File: config.mk
export PLATFORM = ihp-sg13g2
export DESIGN_NAME = shift_unit_mc
export DESIGN_NICKNAME = d
export VERILOG_FILES = /design/src/rtl/shifter_pkg.sv /design/src/rtl/shift_step.sv /design/src/rtl/shift_unit_mc.sv
export SDC_FILE = /design/constraint.sdc
export NUM_CORES = 1
export LEC_CHECK = 0
export BUFFER_PORTS_ARGS = -buffer_cell sg13g2_buf_1
export CAP_MARGIN = 10
export CORE_ASPECT_RATIO = 1.75
export CORE_MARGIN = 24
export CORE_UTILIZATION = 40
export DETAILED_ROUTE_END_ITERATION = 10
export PLACE_DENSITY = 0.57
export SLEW_MARGIN = 20
export SYNTH_ARGS = -nofsm -noshare
export SYNTH_HDL_FRONTEND = slang
export SYNTH_SLANG_ARGS = --single-unit
File: constraint.sdc
create_clock -name clk -period 1.5 [get_ports clk]
set_input_delay 0.075 -clock clk [delete_from_list [all_inputs] [get_ports clk]]
set_output_delay 0.075 -clock clk [all_outputs]
set_load 0.02 [all_outputs]
File: src/rtl/shifter_pkg.sv
// Shared constants for the multi-cycle shift unit: shift-mode codes and
// FSM state encodings used by the top level and the per-step shifter.
package shifter_pkg;

    // Shift-mode codes carried on in_mode
    localparam logic [1:0] SH_SLL = 2'b00;
    localparam logic [1:0] SH_SRL = 2'b01;
    localparam logic [1:0] SH_SRA = 2'b10;
    localparam logic [1:0] SH_ROL = 2'b11;

    // Control FSM states
    typedef enum logic [1:0] {
        ST_IDLE = 2'b00,
        ST_BUSY = 2'b01,
        ST_DONE = 2'b10
    } state_e;

endpackage

File: src/rtl/shift_step.sv
// One iteration of the multi-cycle shifter: shifts data_in by k (0..STEP)
// positions in the selected mode and reports whether any 1 bit left the top
// of the word during an SLL. Purely combinational.
module shift_step
    import shifter_pkg::*;
#(
    parameter int WIDTH = 32,
    parameter int STEP  = 4,
    parameter int K_W   = $clog2(STEP + 1)
) (
    input  logic [WIDTH-1:0] data_in,
    input  logic [1:0]       mode,
    input  logic [K_W-1:0]   k,
    output logic [WIDTH-1:0] data_out,
    output logic             lost_out
);

    // One candidate per possible step size; k selects among them. Every
    // shift amount is a constant, so each candidate is plain wiring.
    logic [WIDTH-1:0] cand [0:STEP];
    logic             lost [0:STEP];

    genvar gi;
    generate
        for (gi = 0; gi <= STEP; gi++) begin : g_amt
            logic [WIDTH-1:0] sll_w;
            logic [WIDTH-1:0] srl_w;
            logic [WIDTH-1:0] sra_w;
            logic [WIDTH-1:0] rol_w;

            assign sll_w = data_in << gi;
            assign srl_w = data_in >> gi;
            assign sra_w = $unsigned($signed(data_in) >>> gi);
            // Right shift by WIDTH-gi yields zero for gi==0, so no special case.
            assign rol_w = (data_in << gi) | (data_in >> (WIDTH - gi));

            // Pick the candidate for this step size according to the mode
            always_comb begin
                cand[gi] = sll_w;
                case (mode)
                    SH_SLL:  cand[gi] = sll_w;
                    SH_SRL:  cand[gi] = srl_w;
                    SH_SRA:  cand[gi] = sra_w;
                    default: cand[gi] = rol_w;
                endcase
            end

            // The top gi bits are the ones that fall off during a left shift
            assign lost[gi] = (mode == SH_SLL) && (|(data_in >> (WIDTH - gi)));
        end
    endgenerate

    // Select by step size; an out-of-range k leaves the data untouched
    always_comb begin
        data_out = data_in;
        lost_out = 1'b0;
        if (32'(k) <= STEP) begin
            data_out = cand[k];
            lost_out = lost[k];
        end
    end

endmodule

File: src/rtl/shift_unit_mc.sv
// Multi-cycle SLL/SRL/SRA/ROL unit. A command is captured in IDLE, shifted by
// at most STEP positions per cycle in BUSY, and held in DONE until the
// consumer takes it. One operation in flight at a time; flush aborts it.
module shift_unit_mc
    import shifter_pkg::*;
#(
    parameter int WIDTH   = 32,
    parameter int SHAMT_W = $clog2(WIDTH),
    parameter int STEP    = 4
) (
    input  logic               clk,
    input  logic               rst_n,
    input  logic               flush,
    input  logic               in_valid,
    output logic               in_ready,
    input  logic [WIDTH-1:0]   in_data,
    input  logic [SHAMT_W-1:0] in_shamt,
    input  logic [1:0]         in_mode,
    output logic               out_valid,
    input  logic               out_ready,
    output logic [WIDTH-1:0]   out_data,
    output logic               out_ovf
);

    localparam int K_W = $clog2(STEP + 1);
    localparam logic [SHAMT_W-1:0] SHAMT_MAX = SHAMT_W'(WIDTH - 1);

    state_e             state_q, state_d;
    logic [WIDTH-1:0]   data_q, data_d;
    logic [SHAMT_W-1:0] rem_q, rem_d;
    logic [1:0]         mode_q, mode_d;
    logic               ovf_q, ovf_d;
    logic               out_valid_q, out_valid_d;

    logic [SHAMT_W-1:0] shamt_sat;
    logic [K_W-1:0]     step_k;
    logic               last_step;
    logic [WIDTH-1:0]   step_data;
    logic               step_lost;
    logic               accept;

    // Illegal amounts only exist when WIDTH is not a power of two; clamp them
    // so the FSM always terminates, and flag them in simulation.
    generate
        if ((1 << SHAMT_W) == WIDTH) begin : g_no_sat
            assign shamt_sat = in_shamt;
        end else begin : g_sat
            assign shamt_sat = (in_shamt > SHAMT_MAX) ? SHAMT_MAX : in_shamt;

            a_shamt_legal: assert property (@(posedge clk) disable iff (!rst_n)
                (in_valid && in_ready) |-> (in_shamt <= SHAMT_MAX));
        end
    endgenerate

    // Ready only in IDLE, never during reset, and never while flushing
    assign in_ready = rst_n && (state_q == ST_IDLE) && !flush;
    assign accept   = in_valid && in_ready;

    // Step size for this cycle: k = min(remaining, STEP)
    always_comb begin
        if (32'(rem_q) >= STEP) begin
            step_k = K_W'(STEP);
        end else begin
            step_k = K_W'(rem_q);
        end
        last_step = (32'(rem_q) == 32'(step_k));
    end

    shift_step #(
        .WIDTH (WIDTH),
        .STEP  (STEP),
        .K_W   (K_W)
    ) u_step (
        .data_in  (data_q),
        .mode     (mode_q),
        .k        (step_k),
        .data_out (step_data),
        .lost_out (step_lost)
    );

    // Next-state logic: capture, iterate, hold result, flush abort
    always_comb begin
        state_d     = state_q;
        data_d      = data_q;
        rem_d       = rem_q;
        mode_d      = mode_q;
        ovf_d       = ovf_q;
        out_valid_d = out_valid_q;

        if (flush) begin
            state_d     = ST_IDLE;
            rem_d       = '0;
            out_valid_d = 1'b0;
        end else begin
            unique case (state_q)
                ST_IDLE: begin
                    if (accept) begin
                        data_d = in_data;
                        mode_d = in_mode;
                        rem_d  = shamt_sat;
                        ovf_d  = 1'b0;
                        if (shamt_sat == '0) begin
                            state_d     = ST_DONE;
                            out_valid_d = 1'b1;
                        end else begin
                            state_d = ST_BUSY;
                        end
                    end
                end
                ST_BUSY: begin
                    data_d = step_data;
                    ovf_d  = ovf_q | step_lost;
                    rem_d  = rem_q - SHAMT_W'(step_k);
                    if (last_step) begin
                        state_d     = ST_DONE;
                        out_valid_d = 1'b1;
                    end
                end
                ST_DONE: begin
                    // The result is held untouched until the consumer takes it
                    if (out_ready) begin
                        state_d     = ST_IDLE;
                        out_valid_d = 1'b0;
                    end
                end
                default: begin
                    state_d     = ST_IDLE;
                    out_valid_d = 1'b0;
                end
            endcase
        end
    end

    // State and datapath registers with asynchronous reset
    always_ff @(posedge clk or negedge rst_n) begin
        if (!rst_n) begin
            state_q     <= ST_IDLE;
            data_q      <= '0;
            rem_q       <= '0;
            mode_q      <= SH_SLL;
            ovf_q       <= 1'b0;
            out_valid_q <= 1'b0;
        end else begin
            state_q     <= state_d;
            data_q      <= data_d;
            rem_q       <= rem_d;
            mode_q      <= mode_d;
            ovf_q       <= ovf_d;
            out_valid_q <= out_valid_d;
        end
    end

    assign out_valid = out_valid_q;
    assign out_data  = data_q;
    assign out_ovf   = ovf_q;

endmodule

* Word-level counts from Yosys, hierarchy flattened
Index checks and enable logic that the tools add are counted.
** Word-level totals
- Input port bits :: 44
- Output and inout port bits :: 35
- Bits in registers :: 43
- Logic and storage cells :: 82
** Cells by class
- $add $sub $neg :: 1
- Equality and inequality tests :: 11
- Multiplexer cells :: 32
- Bitwise gates (word level) :: 7
- Order comparisons :: 3
- Reduce and logical (&&, ||, !) cells :: 22
** Operators by type and width (count)
- $pmux 32 s3 :: 4
- $mux 32 :: 4
- $bmux 32 s3 :: 1
- $pmux 32 s2 :: 1
- $or 32x1->32 :: 1
- $or 32x2->32 :: 1
- $or 32x3->32 :: 1
- $or 32x4->32 :: 1
- $mux 2 :: 5
- $mux 5 :: 2
- $pmux 5 s2 :: 1
- $mux 1 :: 9
- $ne 3x3->1 const B :: 3
- $reduce_and 3->1 :: 3
- $reduce_and 4->1 :: 2
- $logic_and 1x1->1 :: 7
- $pmux 2 s3 :: 1
- $eq 5x3->1 :: 1
- $ge 5x3->1 const B :: 1
- $logic_not 5->1 :: 1
- $sub 5x3->5 :: 1
- $eq 2x1->1 const B :: 2
- $eq 2x2->1 const B :: 2
- $ge 4x4->1 const B :: 1
- 19 further kinds :: 20

* Longest topological paths before layout
Gate-level depths: netlist of run 1.
- Depth after elaboration :: 9
- Depth in mapped cells :: 9
- Gate-level depth less buffers :: 5

* Cells and area by module
From an unflattened synthesis of run 1, not the netlist that was laid out.
** Unflattened totals
- Cell total of the unflattened synthesis :: 632
- Area total of the unflattened synthesis :: 8573.9 µm²
** By module, submodules not included
- shift_step :: instances 1, cells an instance 455, sequential area each 0.0 µm², area each 4498.8 µm²
- shift_unit_mc :: instances 1, cells an instance 177, sequential area each 2106.5 µm², area each 4075.1 µm²

* Worst setup path after synthesis of run 1
No wires, ideal clock.
- Kind :: flip-flop to flip-flop
- Start point :: register mode_q[1]
- End point :: register data_q[29] (netlist: out_data[29])
- Library setup time :: 127 ps
- Arrival time :: 1090 ps
- Cell stages (with the launch flop) :: 8
- Period minus slack after synthesis :: 1217 ps
- Required time :: 1373 ps
- Slack :: 283 ps
- Path buffers :: 2
- Cell sequence :: dfrbpq_1 buf_16 xor2_1 buf_8 nand2_2 a221oi_1 nor3_1 o21ai_1
** On the way
- Word-level cells in the longest chain between the ends :: 7
- Elaborated cells between the ends (all ways) :: 12
- Classes of those cells :: 2 x eq/ne; 9 x mux; 1 x reduce/logical
** Ends and longest elaborated chain
- start, declared :: line shift_unit_mc.sv:31 : logic [1:0] mode_q, mode_d;
- start signal, assigned :: line shift_unit_mc.sv:147 : mode_q <= mode_d;
- $eq 2x2->1, or another cell as far along
- $pmux 32 s3 :: line shift_step.sv:40 : case (mode)
- $bmux 32 s3 (*) :: line shift_step.sv:58 : data_out = cand[k];
- $mux 32 (not written as such) (*) (2 in series) :: line shift_step.sv:58
- $mux 32 (*) :: line shift_step.sv:57 : if (32'(k) <= STEP) begin
- $pmux 32 s2 (*) :: line shift_unit_mc.sv:95 : unique case (state_q)
- end signal, assigned :: line shift_unit_mc.sv:145 : data_q <= data_d;
- end, declared :: line shift_unit_mc.sv:29 : logic [WIDTH-1:0] data_q, data_d;
Every way passes the cells marked *; elsewhere a longest branch is shown, timed or not. The select of a mux whose other input is x is not followed.
A chain may end at the register's enable or synchronous reset.

* Worst setup path in the final report of run 1
- Start point :: register mode_q[0]
- End point :: register data_q[20] (netlist: out_data[20])
Same word-level chain as after synthesis.

==> qor.txt, run 1 <==
Status = finished, final reports clean
Global-route wire length before repair = 32200 um
Reg2reg end = out_data[20]
Worst VDD drop = 7.81 mV
Detailed router's first-iteration violation count = 288
H-tree Lvls = 3
Cell depth of the worst flop-to-flop path = 7
Ys Warns = 1
Crit share post-route = 0.930
Post-route DRC = 0
Req. time, crit path = 1550 ps
Post-route ant nets = 0
DIE AREA = 33800 um2
Initial core utilization = 0.411
Tap cells = 0
Slew at the pin closest to its max-slew limit = 262 ps
Gr ovfl total = 0
Worst Skew = 4.66 ps
Setup-failing EPs final = 0
Clock root buffer = buf_8
Worst Hold Endpoint = mode_q[0]
Sequential fraction of the synthesis area = 0.291
Syn-to-layout area delta = 13.3%
Tot Pwr = 4690 uW
Post-synthesis register bit count = 43
CTS Sinks = 43
Place WS = -27.7 ps
Syn Area/Cell = 12.3 um2
Share of cells above drive strength 1 = 0.0631
GRT Total Usage = 0.0845
Kind of critical path = reg -> reg
CTS tree = done
Post-DP HPWL = 17000 um
Port-buffer cells = 78
Total number of vias = 4875
Post-route insts no fill = 713
CTS buffer count = 9
Via-to-Cell Ratio = 6.84
Max-Slew Margin vs Limit = 0.895
Max clock buf depth = 2
Io pins = 79
Netlist cell types = 34
Post-Route Setup TNS = 0 ps
RSZ-0062 raised after global routing = no
Most frequent cells in the layout = buf_1 (147), a21oi_1 (98), nand2_1 (79)
Largest net degree at the start of global routing = 9
CTS clk-pin slew, worst paths = 30 ps
P_leak = 0.604 uW
Hold_ws = 65.6 ps
CP Max Fanout = 8
Crit path launch type = flop
Die W = 150 um
Cts hold-fix bufs = 0
Synthesized instance count = 589
Drt total wl = 21100 um
Worst path arrival time = 1450 ps
Routed len/inst = 29.6 um
Row count = 46
Vias in the first global route = 4695
Slew Viols, Final = 0
Synthesized area = 7240 um2
Nets = 754
Ys flop type = dfrbpq_1
Class of the worst hold path = in -> reg
P per Cell Area = 572 nW/um2
Final number of hold-violating endpoints = 0
Die height = 226 um
DRT Pass-1 Iters = 4
Element type at the critical path end = flop
Pins over their fanout limit = 0
Clock latency at the later pin of the worst-skew pair = 180 ps
Max Cap Viol = 0
Placed Cells = 695
Hold_sp = in_mode[0]
Mapped Nets = 633
Initial antenna violation count = 0
Hold path depth = 3
Commonest non-fill, non-tap cell in the layout = buf_1
Core Region = 17600 um2
GPL Wtd Cong = 0.490
Reg-to-reg critical path startpoint = mode_q[0]
Ant diodes = 0
R2R setup slack = 100 ps
Minimum clock period = 1400 ps
Post-route setup slack = 105 ps
FMAX = 717 MHz
Crit path launch = mode_q[0]
==> worst max path at each step <==
stage	slack, ps	cells after the start	to
2_1_floorplan	280	7	out_data[29]
3_3_place_gp	120	7	out_data[11]
3_5_place_dp	-30	8	out_data[11]
4_1_cts	40	8	out_data[11]
5_1_grt	1	7	out_data[20]
6_report	100	7	out_data[20]
==> cell families (layout without fill, tap and decap cells) <==
| logic type | Yosys count | in the layout | share of synthesized area |
|---|---|---|---|
| mux | 11 | 11 | 0.0303 |
| simple gates | 262 | 262 | 0.314 |
| compound gates | 193 | 193 | 0.259 |
| flops | 43 | 43 | 0.291 |
| buf+inv | 78 | 202 | 0.103 |
| xor+xnor | 2 | 2 | 0.00401 |
==> what timing repair did <==
item / CTS / global route
setup endpoints to repair: 10 / 17
gates cloned: 0 / 0
pin swaps: 1 / 1
hold endpoints to repair: 0 / 0
setup buffers: 1 / 3
gates resized for setup: 0 / 6
==> report_power, final <==
group | internal [uW] | switching [uW]
sequential | 1820 | 238
clock | 451 | 325
combinational | 656 | 1190
==> critical path: stages, from the launching register on <==
cell      delay, ps
dfrbpq_1        220
xnor2_1         140
buf_1           120
buf_1           160
nand2_1         140
nand3_1         100
a221oi_1        260
o21ai_1         120
==> metrics by stage <==
step / area, um2 / util
after floorplan: 7240 / -
after global placement: 7900 / 0.449
after detailed placement: 7910 / 0.449
after CTS: 8150 / 0.463
after global routing: 8200 / 0.466
final: 8200 / 0.466
==> metal layers <==
layer	wire, um	global-route usage	share of wire
Metal2	10600	0.221	0.50
Metal3	8520	0.120	0.40
Metal4	1980	0.00800	0.094
Metal5	19	0	0.00090
==> layout make-up <==
type	instances	area, um2
repair buffers	172	1360
inverters	16	88.9
clock buffers	9	212
multi-input cells	468	4410
flip-flops and latches	43	2110
fillers	1192	9410
clock inverters	5	27.2
==> Yosys cell counts (2+ instances only) <==
cell type | instances | area [um2]
a21o_1 | 8 | 102
a21oi_1 | 98 | 889
a221oi_1 | 12 | 174
a22oi_1 | 15 | 163
and2_1 | 8 | 72.6
and3_1 | 2 | 25.4
buf_1 | 30 | 218
buf_2 | 19 | 172
buf_4 | 7 | 102
buf_8 | 5 | 118
dfrbpq_1 | 43 | 2110
inv_1 | 16 | 87.1
mux2_1 | 10 | 181
nand2_1 | 80 | 581
nand2_2 | 5 | 54.4
nand2b_1 | 22 | 200
nand3_1 | 68 | 617
nand3b_1 | 2 | 25.4
nand4_1 | 3 | 32.7
nor2_1 | 12 | 87.1
nor2b_1 | 13 | 118
nor3_1 | 34 | 308
nor4_1 | 4 | 43.5
o21ai_1 | 60 | 544
or2_1 | 4 | 36.3
==> registers in the layout (all words and copies together), names as in the netlist <==
signal / flops
rem_q: 5
state_q: 2
out_ovf: 1
out_valid: 1
mode_q: 2
out_data: 32
(Power assumes the default switching activity.)
==> run 2, diff against run 1 <==
--- a/config.mk
+++ b/config.mk
@@ -11,8 +11,8 @@
 export CORE_MARGIN = 24
 export CORE_UTILIZATION = 40
 export DETAILED_ROUTE_END_ITERATION = 10
-export PLACE_DENSITY = 0.57
 export SLEW_MARGIN = 20
 export SYNTH_ARGS = -nofsm -noshare
 export SYNTH_HDL_FRONTEND = slang
+export SYNTH_HIERARCHICAL = 1
 export SYNTH_SLANG_ARGS = --single-unit
==> run 2 against run 1 <==
  * Critical endpoint is now out_data[21]
  * Maximum frequency decreased by 3.9%
  * Worst setup slack lost 57 ps
  * Die area grew 13%
==> qor.txt, run 2 <==
Top cells by area, synth = dfrbpq_1 (25%), mux2_1 (16%), o21ai_1 (8.3%), nand3_1 (7.6%), a21oi_1 (5.6%)
CTS Sinks = 43 (unchanged)
Port-buffer cells = 78 (unchanged)
CTS buffer count = 9 (unchanged)
Simple-Gate Fraction of Synth Area = 0.240 (-0.0738)
Post-synthesis xor/xnor area fraction = 0.00508 (+0.00107)
Count leader, synth = o21ai_1
Max-Slew Margin vs Limit = 0.837 (-0.0589)
Max clock buf depth = 2 (unchanged)
Post-synthesis register bit count = 43 (unchanged)
Worst Hold Endpoint = mode_q[1]
Top cell type's share of synthesized area = 0.246 (-0.0453)
FMAX = 689 MHz (-3.9%)
Compound-cell area share of the yosys netlist = 0.206 (-0.0526)
Most frequent cells in the layout = buf_1 (165), o21ai_1 (78), mux2_1 (75)
Reg2reg end = out_data[21]
P_leak = 0.712 uW (+18%)
Netlist cell types = 34 (unchanged)
Nets = 846 (+12%)
Final Util = 0.492 (+0.0262)
Seq pwr share = 0.375 (-0.065)
Vias in the first global route = 5206 (+11%)
Gr ovfl total = 0 (unchanged)
Pins over their fanout limit = 0 (unchanged)
Element type at the critical path end = flop
H-tree Lvls = 3 (unchanged)
Req. time, crit path = 1560 ps (about the same)
Net Sw Power = 2360 uW (+35%)
Reg-to-reg critical path startpoint = rem_q[2]
Post-route setup slack = 48.1 ps (-56.8 ps)
Crit share post-route = 0.968 (+0.0379)
Via-to-Cell Ratio = 7.12 (+4.1%)
Io pins = 79 (unchanged)
Ant diodes = 0 (unchanged)
Detailed router's first-iteration violation count = 593 (+110%)
Initial core utilization = 0.411 (about the same)
Clock network fraction of total power = 0.131 (-0.035)
Post-route ant nets = 0 (unchanged)
Tap cells = 0 (unchanged)
Mux contribution to synthesized area = 0.203 (+0.173)
Synth area leader = dfrbpq_1
Status = finished, final reports clean
Main combinational cell family by area after synthesis = simple AND/OR/NAND/NOR gates
P per Cell Area = 592 nW/um2 (+3.6%)
Largest register FFs = 32 (unchanged)
Class of the worst hold path = in -> reg
Logic pwr share = 0.495 (+0.100)
Post-Route Setup TNS = 0 ps (unchanged)
Post-DP HPWL = 18800 um (+11%)
Commonest non-fill, non-tap cell in the layout = buf_1
Die height = 242 um (+7.0%)
Switching share of power = 0.389 (+0.0145)
Synthesized instance count = 632 (+7.3%)
R2R setup slack = 50 ps (-60 ps)
CP Max Fanout = 8 (unchanged)
Sequential fraction of the synthesis area = 0.246 (-0.0453)
Setup-failing EPs final = 0 (unchanged)
Wire length on Metal3 = 8960 um (+5.2%)
Cell Int Power = 3710 uW (+27%)
Ys flop type = dfrbpq_1
Drt total wl = 23600 um (+12%)
Post-route DRC = 0 (unchanged)
GRT Total Usage = 0.0807 (-0.00385)
Clock latency at the later pin of the worst-skew pair = 180 ps (about the same)
Slew at the pin closest to its max-slew limit = 410 ps (+148 ps)
Ys Warns = 4 (+3)
Routed len/inst = 29.3 um (-0.70%)
Share of cells above drive strength 1 = 0.124 (+0.0611)
Die W = 159 um (+6.0%)
Cell depth of the worst flop-to-flop path = 12 (+5)
Total number of vias = 5731 (+18%)
DRT Pass-1 Iters = 5 (+1)
Crit path launch type = flop
Top cells by count, synth = o21ai_1 (78), mux2_1 (75), nand3_1 (72), nand2_1 (60), a21oi_1 (53)
Syn Area/Cell = 13.6 um2 (+10%)
Largest net degree at the start of global routing = 9 (unchanged)
Initial antenna violation count = 0 (unchanged)
Mapped Nets = 676 (+6.8%)
GPL Wtd Cong = 0.512 (+4.4%)
Worst path arrival time = 1520 ps (+70 ps)
CTS tree = done
Worst VDD drop = 9.57 mV (+22%)
Minimum clock period = 1450 ps (+56.8 ps)
Synthesized area = 8570 um2 (+18%)
Worst Skew = 6.25 ps (+1.59 ps)
Hold_sp = in_mode[1]
Global-route wire length before repair = 35900 um (+11%)
WL Metal4 = 2720 um (+37%)
RSZ-0062 raised after global routing = yes
Clock root buffer = buf_8
Kind of critical path = reg -> reg
Hold path depth = 2 (-1)
Slew Viols, Final = 0 (unchanged)
CTS clk-pin slew, worst paths = 30 ps (about the same)
Core Region = 20900 um2 (+18%)
Max Cap Viol = 0 (unchanged)
DIE AREA = 38400 um2 (+13%)
Place WS = -76.5 ps (-48.8 ps)
Final number of hold-violating endpoints = 0 (unchanged)
Row count = 50 (+8.7%)
Metal2 WL = 11900 um (+13%)
Syn-to-layout area delta = 19.7%
-- run 2: routing by layer --
metal   part of all wire  vias up  track usage
Metal5            0.0026        -            0
Metal1                 -     2663            -
Metal2              0.50     2586        0.226
Metal3              0.38      472        0.106
Metal4              0.12       10      0.00657
-- run 2: critical path, cell delays in order, from the launching register on --
cell	delay (ps)
dfrbpq_2	190
nor3_2	40
and2_2	120
buf_8	90
nor2_2	140
buf_8	130
buf_8	80
buf_8	70
nand3_1	60
nand2b_1	60
nand3_1	100
mux2_1	140
mux2_1	110
-- run 2: power groups by stage --
| stage | combinational [uW] | clock [uW] | sequential (uW) |
|---|---|---|---|
| final | 3010 | 794 | 2280 |
| after global routing | 3260 | 857 | 2320 |
| after CTS | 2900 | 816 | 2270 |
| after detailed placement | 2890 | 0 | 2280 |
| after global placement | 2850 | 0 | 2270 |
| after floorplan | 1970 | 0 | 2250 |
-- run 2: area by class of cell --
cell class                      count  area, um2
Inverter                           27        147
Multi-Input combinational cell    498       5660
Fill cell                        1291      10600
Clock buffer                        9        212
Sequential cell                    43       2120
Clock inverter                      5       27.2
Timing Repair Buffer              223       2100
-- run 2: stage by stage --
stage	power (uW)	hold slack, ps	std cells	cell area, um2
after floorplan	4220	172	632	8580
after global placement	5110	267	777	9670
after detailed placement	5160	268	777	9670
after CTS	5990	66.1	793	9950
after global routing	6440	70.2	805	10300
final	6080	82.9	805	10300
-- run 2: cells by family (layout without fill, tap and decap cells) --
family | Yosys count | after routing
simple gates | 231 | 231
xor+xnor | 3 | 3
buf+inv | 91 | 264
flops | 43 | 43
mux | 86 | 86
compound gates | 178 | 178
-- run 2: repair_timing --
action	CTS	global route
hold buffers	0	0
pin swaps	1	13
hold endpoints to repair	0	0
resized for setup	7	42
setup buffers	2	13
endpoints found under the setup margin	28	33
-- run 2: worst max-delay path by stage --
stage               startpoint           end  slack [ps]  cells after the start
finish                rem_q[2]  out_data[21]          50                     12
global route          rem_q[2]  out_data[29]         -50                     10
CTS                   rem_q[4]  out_data[28]          30                     11
detailed placement    rem_q[3]  out_data[21]         -80                     12
global placement      rem_q[4]  out_data[21]         -50                      9
floorplan             rem_q[2]  out_data[11]          40                     10
==> run 3, diff against run 2 <==
--- a/config.mk
+++ b/config.mk
@@ -10,6 +10,7 @@
 export CORE_ASPECT_RATIO = 1.75
 export CORE_MARGIN = 24
 export CORE_UTILIZATION = 40
+export CTS_CLUSTER_SIZE = 4
 export DETAILED_ROUTE_END_ITERATION = 10
 export SLEW_MARGIN = 20
 export SYNTH_ARGS = -nofsm -noshare
==> constraint.sdc (replaced) <==
create_clock -name clk -period 1.3 [get_ports clk]
set_input_delay 0.39 -clock clk [delete_from_list [all_inputs] [get_ports clk]]
set_output_delay 0.39 -clock clk [all_outputs]
set_load 0.02 [all_outputs]
==> run 3 against run 2 <==
  * The flow now finishes with violations (negative setup slack)
  * Sequential power increased by 15%
  * Register-to-register slack got worse by 200 ps
  * Non-clock buffer count increased by 55
  * Flip-flop and latch count unchanged
  * Utilization increased by 3.8 points
  * Clock power increased by 15%
  * Via count increased by 2.8%
  * Clock skew decreased by 1.0 ps
  * Final cell count increased by 7.1%
  * Hold slack improved by 200 ps
  * Highest routed layer unchanged
==> qor.txt, run 3 (same netlist as run 2, synthesis figures left out) <==
Post-route DRC = 0 (unchanged)
H-tree Lvls = 3 (unchanged)
Port-buffer cells = 78 (unchanged)
Clock root buffer = buf_8
Gr ovfl total = 0 (unchanged)
Core Region = 20900 um2 (unchanged)
Final Util = 0.530 (+0.0377)
Post-route setup slack = -150 ps (-198 ps)
DIE AREA = 38400 um2 (unchanged)
DRT Pass-1 Iters = 5 (unchanged)
Commonest non-fill, non-tap cell in the layout = buf_1
Post-route ant nets = 0 (unchanged)
Initial antenna violation count = 0 (unchanged)
Global-route wire length before repair = 37600 um (+4.9%)
Max-Slew Margin vs Limit = 0.902 (+0.0653)
Clock latency at the later pin of the worst-skew pair = 180 ps (about the same)
Final number of hold-violating endpoints = 0 (unchanged)
CTS buffer count = 9 (unchanged)
Die height = 242 um (unchanged)
Minimum clock period = 1450 ps (-1.88 ps)
Status = finished, violations left
Max clock buf depth = 2 (unchanged)
CTS tree = done
Req. time, crit path = 1360 ps (-200 ps)
Share of cells above drive strength 1 = 0.165 (+0.0405)
P_leak = 0.682 uW (-4.2%)
Max Cap Viol = 0 (unchanged)
CTS Sinks = 43 (unchanged)
Slew at the pin closest to its max-slew limit = 246 ps (-164 ps)
Detailed router's first-iteration violation count = 575 (-3.0%)
Ant diodes = 0 (unchanged)
Worst path arrival time = 1510 ps (about the same)
Place WS = -188 ps (-112 ps)
CTS clk-pin slew, worst paths = 30 ps (about the same)
Io pins = 79 (unchanged)
Hold_sp = out_ovf
Largest net degree at the start of global routing = 9 (unchanged)
Post-DP HPWL = 19800 um (+5.3%)
Nets = 901 (+6.5%)
Total number of vias = 5891 (+2.8%)
Die W = 159 um (unchanged)
Crit path launch type = flop
Initial core utilization = 0.411 (unchanged)
Most frequent cells in the layout = buf_1 (197), o21ai_1 (78), mux2_1 (75)
Failing checks = negative setup slack
Setup-failing EPs final = 32 (+32)
Syn-to-layout area delta = 28.9%
Tap cells = 0 (unchanged)
Class of the worst hold path = reg -> reg
Pins over their fanout limit = 0 (unchanged)
Largest register FFs = 32 (unchanged)
GRT Total Usage = 0.0849 (+0.00421)
Hold_ws = 280 ps (+197 ps)
Row count = 50 (unchanged)
Worst Skew = 5.20 ps (-1.05 ps)
Crit share post-route = 1.12 (+0.147)
Slew Viols, Final = 0 (unchanged)
Vias in the first global route = 5424 (+4.2%)
FMAX = 690 MHz (+0.13%)
Post-Route Setup TNS = -3150 ps (-3150 ps)
Worst VDD drop = 8.41 mV (-12%)
Reg-to-reg critical path startpoint = rem_q[4]
Element type at the critical path end = flop
Drt total wl = 24500 um (+3.9%)
RSZ-0062 raised after global routing = yes
Routed len/inst = 28.5 um (-3.0%)
CP Max Fanout = 6 (-2)
Kind of critical path = reg -> reg
Via-to-Cell Ratio = 6.83 (-4.0%)
GPL Wtd Cong = 0.504 (-1.4%)
P per Cell Area = 674 nW/um2 (+14%)
Crit path launch = rem_q[4]
-- run 3: cell types whose count changed in the layout (fill, tap and decap cells not counted), sizes merged --
| cell | previous run | this run |
|---|---|---|
| buf | 232 | 289 |
-- run 3: power by group --
part	switching, uW	internal, uW
Clock	373	537
Combinational	2070	1840
Sequential	413	2220
-- run 3: worst max-delay path, stage by stage, from the launching register on --
cell and delay [ps]:
dfrbpq_2 190, nor3_2 120, and2_2 150, buf_8 90, nor2_2 50, buf_8 90, buf_16 80, o21ai_1 80
inv_1 50, a22oi_1 110, o21ai_1 80, mux2_1 130, mux2_1 110
-- run 3: per-stage QoR --
stage	cell area, um2	power (uW)	std cells
2_1_floorplan	8700	4890	632
3_3_place_gp	10300	6160	834
3_5_place_dp	10300	6280	834
4_1_cts	10800	7330	858
5_1_grt	11100	7900	862
6_report	11100	7450	862
-- run 3: what timing repair did --
item	4_1_cts	5_1_grt
pin swaps	12	19
setup endpoints to repair	32	33
hold buffers	0	0
setup buffers	8	4
gates resized for setup	30	32
endpoints found under the hold margin	0	0
-- run 3: layer usage --
metal	GRT usage	wire, um	share of wire
Metal2	0.238	12700	0.52
Metal3	0.108	9050	0.37
Metal4	0.0113	2710	0.11
Metal5	0	45	0.0018
-- run 3: path summary, 6_finish.rpt --
| check | end | slack, ps | depth (start not counted) |
|---|---|---|---|
| worst max-delay path | out_data[12] | -150 | 12 |
| worst min-delay path | out_ovf | 280 | 2 |
| worst max register to register | out_data[12] | -150 | 12 |
| worst min register to register | out_ovf | 280 | 2 |
| max in group asynchronous | out_data[20] | 310 | 3 |
| min in group asynchronous | rem_q[0] | 630 | 2 |
-- run 3: final cells by class --
type	count	area [um2]
multi-input cells	498	5720
clock buffers	11	227
repair buffers	278	2800
fillers	1230	9810
clock inverters	5	27.2
flip-flops and latches	43	2120
inverters	27	163
